--- src/rtl/power_level_ctrl.sv ---
// power_level_ctrl
//   Power set-point controller: takes decoded command strobes, keeps a
//   saturating power level, drives a PWM output whose duty follows the level
//   at period boundaries, and offers {enabled, level} status reports over a
//   valid/ready handshake.
//
// Ports
//   clk        in   single clock, rising edge
//   rst        in   synchronous active-high reset
//   valid      in   command strobe (one command per asserted cycle)
//   on, off    in   output-stage enable / disable (off wins)
//   increase   in   level += amount, saturating at LEVEL_MAX
//   decrease   in   level -= amount, clamping at 0
//   send       in   request a status report
//   receive    in   level = min(amount, LEVEL_MAX)
//   amount     in   operand [AMOUNT_WIDTH]
//   enabled    out  registered output-stage enable
//   level      out  registered committed level [AMOUNT_WIDTH]
//   pwm_out    out  registered PWM drive
//   tx_valid   out  report pending
//   tx_data    out  report word {enabled, level} [AMOUNT_WIDTH+1]
//   tx_ready   in   report consumer ready
//   cmd_drop   out  one-cycle pulse when a send is rejected
module power_level_ctrl #(
  parameter int AMOUNT_WIDTH = 8,
  parameter int LEVEL_MAX    = 200,
  parameter int PWM_PERIOD   = 250
) (
  input  logic                    clk,
  input  logic                    rst,
  input  logic                    valid,
  input  logic                    on,
  input  logic                    off,
  input  logic                    increase,
  input  logic                    decrease,
  input  logic                    send,
  input  logic                    receive,
  input  logic [AMOUNT_WIDTH-1:0] amount,
  output logic                    enabled,
  output logic [AMOUNT_WIDTH-1:0] level,
  output logic                    pwm_out,
  output logic                    tx_valid,
  output logic [AMOUNT_WIDTH:0]   tx_data,
  input  logic                    tx_ready,
  output logic                    cmd_drop
);

  localparam int CW = (PWM_PERIOD > 1) ? $clog2(PWM_PERIOD) : 1;
  localparam logic [CW-1:0]         CNT_LAST = CW'(PWM_PERIOD - 1);
  localparam logic [AMOUNT_WIDTH:0] LMAX_W   = (AMOUNT_WIDTH + 1)'(LEVEL_MAX);
  localparam logic [AMOUNT_WIDTH-1:0] LMAX   = AMOUNT_WIDTH'(LEVEL_MAX);

  typedef enum logic {TX_IDLE, TX_BUSY} tx_state_t;

  tx_state_t                 r_state;
  logic                      r_enabled;
  logic [AMOUNT_WIDTH-1:0]   r_level;
  logic [AMOUNT_WIDTH-1:0]   r_duty;
  logic [CW-1:0]             r_cnt;
  logic                      r_pwm;
  logic [AMOUNT_WIDTH:0]     r_tx_data;
  logic                      r_cmd_drop;

  logic                      w_enabled_next;
  logic [AMOUNT_WIDTH-1:0]   w_level_next;
  logic [AMOUNT_WIDTH-1:0]   w_duty_next;
  logic [CW-1:0]             w_cnt_next;
  logic [AMOUNT_WIDTH:0]     w_sum;
  logic                      w_send;

  assign w_sum  = {1'b0, r_level} + {1'b0, amount};
  assign w_send = valid & send;

  always_comb begin
    w_enabled_next = r_enabled;
    if (valid) begin
      if (off)
        w_enabled_next = 1'b0;
      else if (on)
        w_enabled_next = 1'b1;
    end
  end

  always_comb begin
    w_level_next = r_level;
    if (valid) begin
      if (receive)
        w_level_next = ({1'b0, amount} > LMAX_W) ? LMAX : amount;
      else if (increase && !decrease)
        w_level_next = (w_sum > LMAX_W) ? LMAX : w_sum[AMOUNT_WIDTH-1:0];
      else if (decrease && !increase)
        w_level_next = (amount <= r_level) ? (r_level - amount) : '0;
    end
  end

  // Duty only follows the level at the period boundary, so a period in
  // flight always completes with the duty it started with.
  assign w_cnt_next  = (r_cnt == CNT_LAST) ? '0 : r_cnt + CW'(1);
  assign w_duty_next = (r_cnt == CNT_LAST) ? r_level : r_duty;

  always_ff @(posedge clk) begin
    if (rst) begin
      r_enabled <= 1'b0;
      r_level   <= '0;
      r_duty    <= '0;
      r_cnt     <= '0;
      r_pwm     <= 1'b0;
    end else begin
      r_enabled <= w_enabled_next;
      r_level   <= w_level_next;
      r_duty    <= w_duty_next;
      r_cnt     <= w_cnt_next;
      // Built from next-cycle state so pwm_out lines up with the counter
      // and drops in the same cycle enabled clears.
      r_pwm     <= w_enabled_next & (32'(w_cnt_next) < 32'(w_duty_next));
    end
  end

  always_ff @(posedge clk) begin
    if (rst) begin
      r_state    <= TX_IDLE;
      r_tx_data  <= '0;
      r_cmd_drop <= 1'b0;
    end else begin
      r_cmd_drop <= 1'b0;
      case (r_state)
        TX_IDLE: begin
          if (w_send) begin
            r_state   <= TX_BUSY;
            r_tx_data <= {w_enabled_next, w_level_next};
          end
        end
        TX_BUSY: begin
          if (tx_ready) begin
            // A send coinciding with the completing handshake is taken
            // as the next report rather than dropped.
            if (w_send)
              r_tx_data <= {w_enabled_next, w_level_next};
            else
              r_state   <= TX_IDLE;
          end else if (w_send) begin
            r_cmd_drop <= 1'b1;
          end
        end
        default: r_state <= TX_IDLE;
      endcase
    end
  end

  assign enabled  = r_enabled;
  assign level    = r_level;
  assign pwm_out  = r_pwm;
  assign tx_valid = (r_state == TX_BUSY);
  assign tx_data  = r_tx_data;
  assign cmd_drop = r_cmd_drop;

endmodule

--- config.mk ---
export PLATFORM = ihp-sg13g2
export DESIGN_NAME = power_level_ctrl
export DESIGN_NICKNAME = d
export VERILOG_FILES = /design/src/rtl/power_level_ctrl.sv
export SDC_FILE = /design/constraint.sdc
export NUM_CORES = 1
export LEC_CHECK = 0
export BUFFER_PORTS_ARGS = -buffer_cell sg13g2_buf_2
export CAP_MARGIN = 20
export CORE_MARGIN = 20
export CORE_UTILIZATION = 56
export CTS_CLUSTER_DIAMETER = 150
export DETAILED_ROUTE_END_ITERATION = 12
export PLACE_DENSITY = 0.77
export SLEW_MARGIN = 20
export SYNTH_ARGS = -nofsm -noshare
export SYNTH_HDL_FRONTEND = slang
export SYNTH_SLANG_ARGS = --single-unit
--- constraint.sdc ---
create_clock -name clk -period 2.2 [get_ports clk]
set_clock_uncertainty 0.05 [all_clocks]
set_input_delay 0 -clock clk [delete_from_list [all_inputs] [get_ports clk]]
set_output_delay 0 -clock clk [all_outputs]
set_load 0.1 [all_outputs]
Word-level counts from Yosys, hierarchy flattened
Index checks and enable logic that the tools add are counted.
{ "classes": {"addsub": 3, "bitwise": 3, "magnitude_cmp": 4, "reduce_logical": 5, "mux": 18, "eq_ne": 2} }
{ "op_table": {"columns": ["operator", "count"], "rows": [
  ["$mux W8", 9],
  ["$mux W9", 2],
  ["$pmux W9 S2", 1],
  ["$add A8 B8 Y9", 1],
  ["$gt A9 B8 Y1 const B", 1],
  ["$add A8 B1 Y8 const B", 1],
  ["$eq A8 B8 Y1 const B", 1],
  ["$gt A8 B8 Y1 const B", 1],
  ["$le A8 B8 Y1", 1],
  ["$lt A8 B8 Y1", 1],
  ["$sub A8 B8 Y8", 1],
  ["$mux W1", 5],
  ["$reduce_or A3 Y1", 1],
  ["$and A1 B1 Y1", 2],
  ["$logic_and A1 B1 Y1", 2],
  ["$logic_not A1 Y1", 2],
  ["$ne A2 B2 Y1 const B", 1],
  ["$pmux W1 S2", 1],
  ["$not A1 Y1", 1]
]} }
{ "totals": {"elab_cells": 43, "input_bits": 18, "ff_bits": 37, "output_inout_bits": 21} }

Longest topological paths before layout
{ "logic_depth": {"depth_word": 9, "ltp_mapped": 14, "mapped_depth_nobuf": 12} }

Least setup slack after synthesis
No wires, ideal clock.
{ "synth_path": {"path_type": "reg2reg", "from": "reg r_level[0], in the netlist level[0]", "to": "reg r_tx_data[5], in the netlist tx_data[5]", "period_less_slack_ps": 2264, "path_buffers": 1, "t_required_ps": 2024, "arrival_ps": 2088, "slack_ps": -64, "setup_ps": 126, "path_stages_with_launch": 14, "cell_sequence": "dfrbpq_1 > a21o_1 > a221oi_1 > o21ai_1 > nand2_2 > mux2_1 > nor3_2 > nand2_1 > a221oi_1 > or2_1 > buf_8 > and4_1 > a221oi_1 > a21oi_1"} }
{ "synth_via": {"elab_chain_cells": 9, "word_cells_on_any_way": 13, "classes_between": "add/sub (2); order compare (2); mux (9)"} }
{ "synth_rtl": {"columns": ["element", "line", "source"], "rows": [
  ["from (decl)", "57", "logic [AMOUNT_WIDTH-1:0] r_level;"],
  ["from (signal assigned)", "110", "r_level <= w_level_next;"],
  ["$add A8 B8 Y9, or another cell as far along", "71", "assign w_sum = {1'b0, r_level} + {1'b0, amount};"],
  ["$gt A9 B8 Y1 / $mux W8 (equally long branches)", "90, 92", null],
  ["$mux W8 (on tied branches)", "90, 91", null],
  ["$mux W8 *", "89", "else if (increase && !decrease)"],
  ["$mux W8 *", "87", "if (receive)"],
  ["$mux W8 *", "86", "if (valid) begin"],
  ["$mux W9 *", "128, 137", null],
  ["$mux W9", "134", "if (tx_ready) begin"],
  ["$pmux W9 S2 *", "126", "case (r_state)"],
  ["to (signal assigned)", "130", "r_tx_data <= {w_enabled_next, w_level_next};"],
  ["to (signal assigned)", "138", "r_tx_data <= {w_enabled_next, w_level_next};"],
  ["to (decl)", "61", "logic [AMOUNT_WIDTH:0] r_tx_data;"]
]} }
Every way passes the cells marked *; elsewhere a longest branch is shown, timed or not. The select of a mux whose other input is x is not followed.
A chain may end at the register's enable or synchronous reset.

Final worst setup path
{ "layout_path": {"from": "reg r_level[0], in the netlist level[0]", "to": "reg r_tx_data[2], in the netlist tx_data[2]"} }
The elaborated chain is that of the path after synthesis.

==> run summary <==
The count of cell types in the netlist came out at 37. The clock sink count is 37. The largest total area in the synthesized netlist belongs to sg13g2_dfrbpq_1. The remaining max-slew budget at the tightest pin is ~87%. The initial antenna violation count is 0.

The classification of the worst-slack hold path is input pin to flip-flop. 39 I/O pins were placed. The data arrival time of the critical path is roughly 2200 ps. The effective utilization at floorplan is about three fifths. The die boundary width came out at ~140 µm. The setup path with the least slack is of type flip-flop to flip-flop. The cell count after synthesis came out at ~430. The first global-routing pass estimated approximately 20,000 µm of wire. The post-synth design cell area came out at between 5000 and 6000 µm².

The synthesized-area fraction occupied by ao, oa, aoi and oai cells is between 20% and 30%. The xor and xnor fraction of the mapped netlist area is around 6.0%. The mean routed wirelength per cell is 21.9 µm. The number of max-fanout violations in the final report came out at 0. The final non-filler cell total came out at 564. Setup repair after global routing could not meet its margin everywhere. The highest fanout seen on the critical path is 7. The nature of the critical path startpoint is a flip-flop.

Counting I/O delays and the setup requirement, the final critical path takes roughly 2200 ps. The sequential cell area fraction in the yosys report came out at 32.4%. Entering global routing, the biggest net connects 9 pins.

The inserted tap cell count came out at 0. After Yosys synthesis, and, or, nand and nor cells account for between 20% and 30% of the synthesized area. The clock transition at the registers of the reported paths is roughly 50 ps.

The number of antenna diodes in the final layout is 0. The count of nets left with antenna violations after detail routing came out at 0. The final net count is a little under 600. The number of global-route vias before repair is around 3,300.

Detailed routing inserted a total of 3,446 vias. The required time at the endpoint of the critical path came out at between 2000 and 2500 ps. The worst-case setup margin in the final layout came out at 40.3 ps.

The layout cell share with drive strength beyond 1 is ~14%. The power density relative to cell area is around 260 nW/µm². The run finished with clean final reports. The clock network latency to the later pin of the worst-skew pair is 230 ps. The number of rows in the core area came out at 25. OpenSTA, run right after detailed placement, puts the worst setup slack at -41.9 ps.

The global-route usage over all layers came out at 8.65%. By area, the combinational part of the netlist is dominated by simple AND/OR/NAND/NOR gates. The fmax is approximately 460 MHz. The worst IR drop on VDD came out at approximately 0.0023 V. For the pin with the worst max-slew slack, the measured transition is around 320 ps. The number of storage elements in the synthesis netlist came out at 37. Before antenna repair, the detailed router went through 4 iterations. The number of max-cap violations is 0. The synthesized area per cell came out at 13.0 µm². The H-tree level count is 3. The number of buffers on the longest clock path is 2. The total CTS buffers came out at 9. For this run, the number of Yosys warnings is 1. The most used flip-flop cell after synthesis is sg13g2_dfrbpq_1. The first routing iteration left ~340 violations.

The slack of the worst reg-to-reg path is approximately 40 ps. The HPWL reported at the end of detailed placement is 9430 µm. The layout-stage area growth over the synthesis result is 20.5%. The count of unresolved DRC violations after routing is 0. Summed over all cells, the static leakage comes to between 150 and 200 nW. Ranked by total cell area, the synthesized netlist is headed by sg13g2_dfrbpq_1 32%, sg13g2_o21ai_1 8.4%, sg13g2_a21oi_1 7.1%. The congestion estimate from routability-driven global placement came to between 0.5 and 0.6. The number of hold violations in the final report came out at 0. The die area is just under 20,000 µm². The proportion of netlist area held by the largest area contributor came out at about 32%. The average vias per placed instance came out at approximately 6.1.

The overall die height is approximately 140 µm. The total wirelength of the detailed-routed design came out at 12,300 µm. TritonCTS built the clock tree. In this run the tool buffered the top-level ports with 38 buffer cells. The setup violation total in the final timing report came out at 0. The core region is about 9400 µm². In this run, placement finished with an instance count of around 510. The global route total overflow came out at 0. The capturing element type of the critical path is a flip-flop. The number of pins with negative max-slew slack in the final report is 0. CTS placed an instance of sg13g2_buf_4 at the clock tree root.

The post-route clock period utilization came out at 98.2%. The share of cell area taken by muxes after synthesis is less than 1%.
==> routing by layer <==
layer / GRT usage [%] / up-vias / wire length [µm]
Metal1: - / 1757 / -
Metal2: 19.6 / 1566 / 5740
Metal3: 15.3 / 120 / 6010
Metal4: 0.0716 / 3 / 573
Metal5: 0 / - / 8
==> Yosys cell counts, types with 9 or more instances <==
master and number:
sg13g2_a21oi_1 44, sg13g2_a221oi_1 22, sg13g2_and2_1 11, sg13g2_buf_1 20, sg13g2_dfrbpq_1 37, sg13g2_inv_1 19, sg13g2_nand2_1 50, sg13g2_nand2b_1 14
sg13g2_nor2_1 44, sg13g2_nor2b_1 9, sg13g2_nor3_1 13, sg13g2_o21ai_1 52, sg13g2_xnor2_1 16
==> cell families after synthesis <==
logic type	Yosys count
and+or+nand+nor	186
muxes	1
AOI/OAI and AO/OA	132
buffers and inverters	51
other	1
xor gates and xnor gates	23
DFF	37
==> flip-flops by register name (all words and copies together), names as in the netlist <==
register and cells:
tx_data 9, level 8, r_cnt 8, r_duty 8
cmd_drop 1, enabled 1, pwm_out 1, tx_valid 1
==> final cells by class <==
type	count	area (µm²)
multi-input cells	342	3390
tie cells	37	269
clock inverters	3	16.3
inverters	19	103
repair buffers	114	989
fillers	465	2650
clock buffers	12	152
flip-flops and latches	37	1820
==> stage by stage <==
stage | instance area (µm²) | util (%) | hold slack (ps) | power (mW) | setup TNS [ps]
after global routing | 6740 | 71.7 | 34.8 | 1.80 | -804
after CTS | 6440 | 68.6 | 6.47 | 1.69 | 0
after global placement | 6150 | 65.5 | 120 | 1.34 | 0
after detailed placement | 6150 | 65.5 | 124 | 1.35 | -61.6
final | 6740 | 71.7 | 17.0 | 1.73 | 0
after floorplan | 5850 | - | 73.2 | 1.27 | 0
==> worst paths after layout <==
| kind | start | endpoint | cells past startpoint |
|---|---|---|---|
| setup / recovery | level[0]$_SDFF_PP0_ | tx_data[2]$_SDFFE_PP0P_ | 14 |
| hold / removal | valid | enabled$_SDFF_PP0_ | 4 |
| setup reg to reg | level[0]$_SDFF_PP0_ | tx_data[2]$_SDFFE_PP0P_ | 14 |
| hold reg to reg | tx_data[3]$_SDFFE_PP0P_ | tx_data[3]$_SDFFE_PP0P_ | 2 |
==> where the power goes <==
part	internal, mW	switching (mW)	total, mW
sequential	0.941	0.0193	0.960
clock	0.169	0.172	0.341
combinational	0.146	0.283	0.429
==> cell usage in the layout, fill, tap and decap left out, drive strengths merged <==
cell type / n
inv: 22
a21o: 7
dlygate4sd3: 7
or3: 2
nor3: 15
nand2b: 14
buf: 119
xnor2: 16
mux2: 1
nor4: 5
a22oi: 6
and2: 11
xor2: 7
nor2b: 10
nand3: 8
nand2: 51
or2: 7
and4: 2
nand3b: 2
a21oi: 45
tiehi: 37
or4: 3
nand4: 5
o21ai: 52
dfrbpq: 37
and3: 5
a221oi: 22
nor2: 46
==> timing repair <==
action | 4_1_cts | 5_1_grt
setup buffers | 1 | 29
hold endpoints to repair | 7 | 0
cloned | 0 | 0
hold buffers | 7 | 0
gates resized for setup | 1 | 14
pin swaps | 2 | 32
setup endpoints to repair | 3 | 15
==> worst max-delay path: stages (launching register included) <==
cell             delay, ps
sg13g2_dfrbpq_2        220
sg13g2_buf_8            90
sg13g2_nand3b_1        130
sg13g2_and3_2          140
sg13g2_or4_1           240
sg13g2_a221oi_1        220
sg13g2_buf_1           120
sg13g2_nor3_2           50
sg13g2_a21o_1          110
sg13g2_a221oi_1        160
sg13g2_nor2_1           90
sg13g2_nand2_1          50
sg13g2_o21ai_1         100
sg13g2_a221oi_1        220
sg13g2_nor2_1           70
Power figures use the tool's default switching activity.
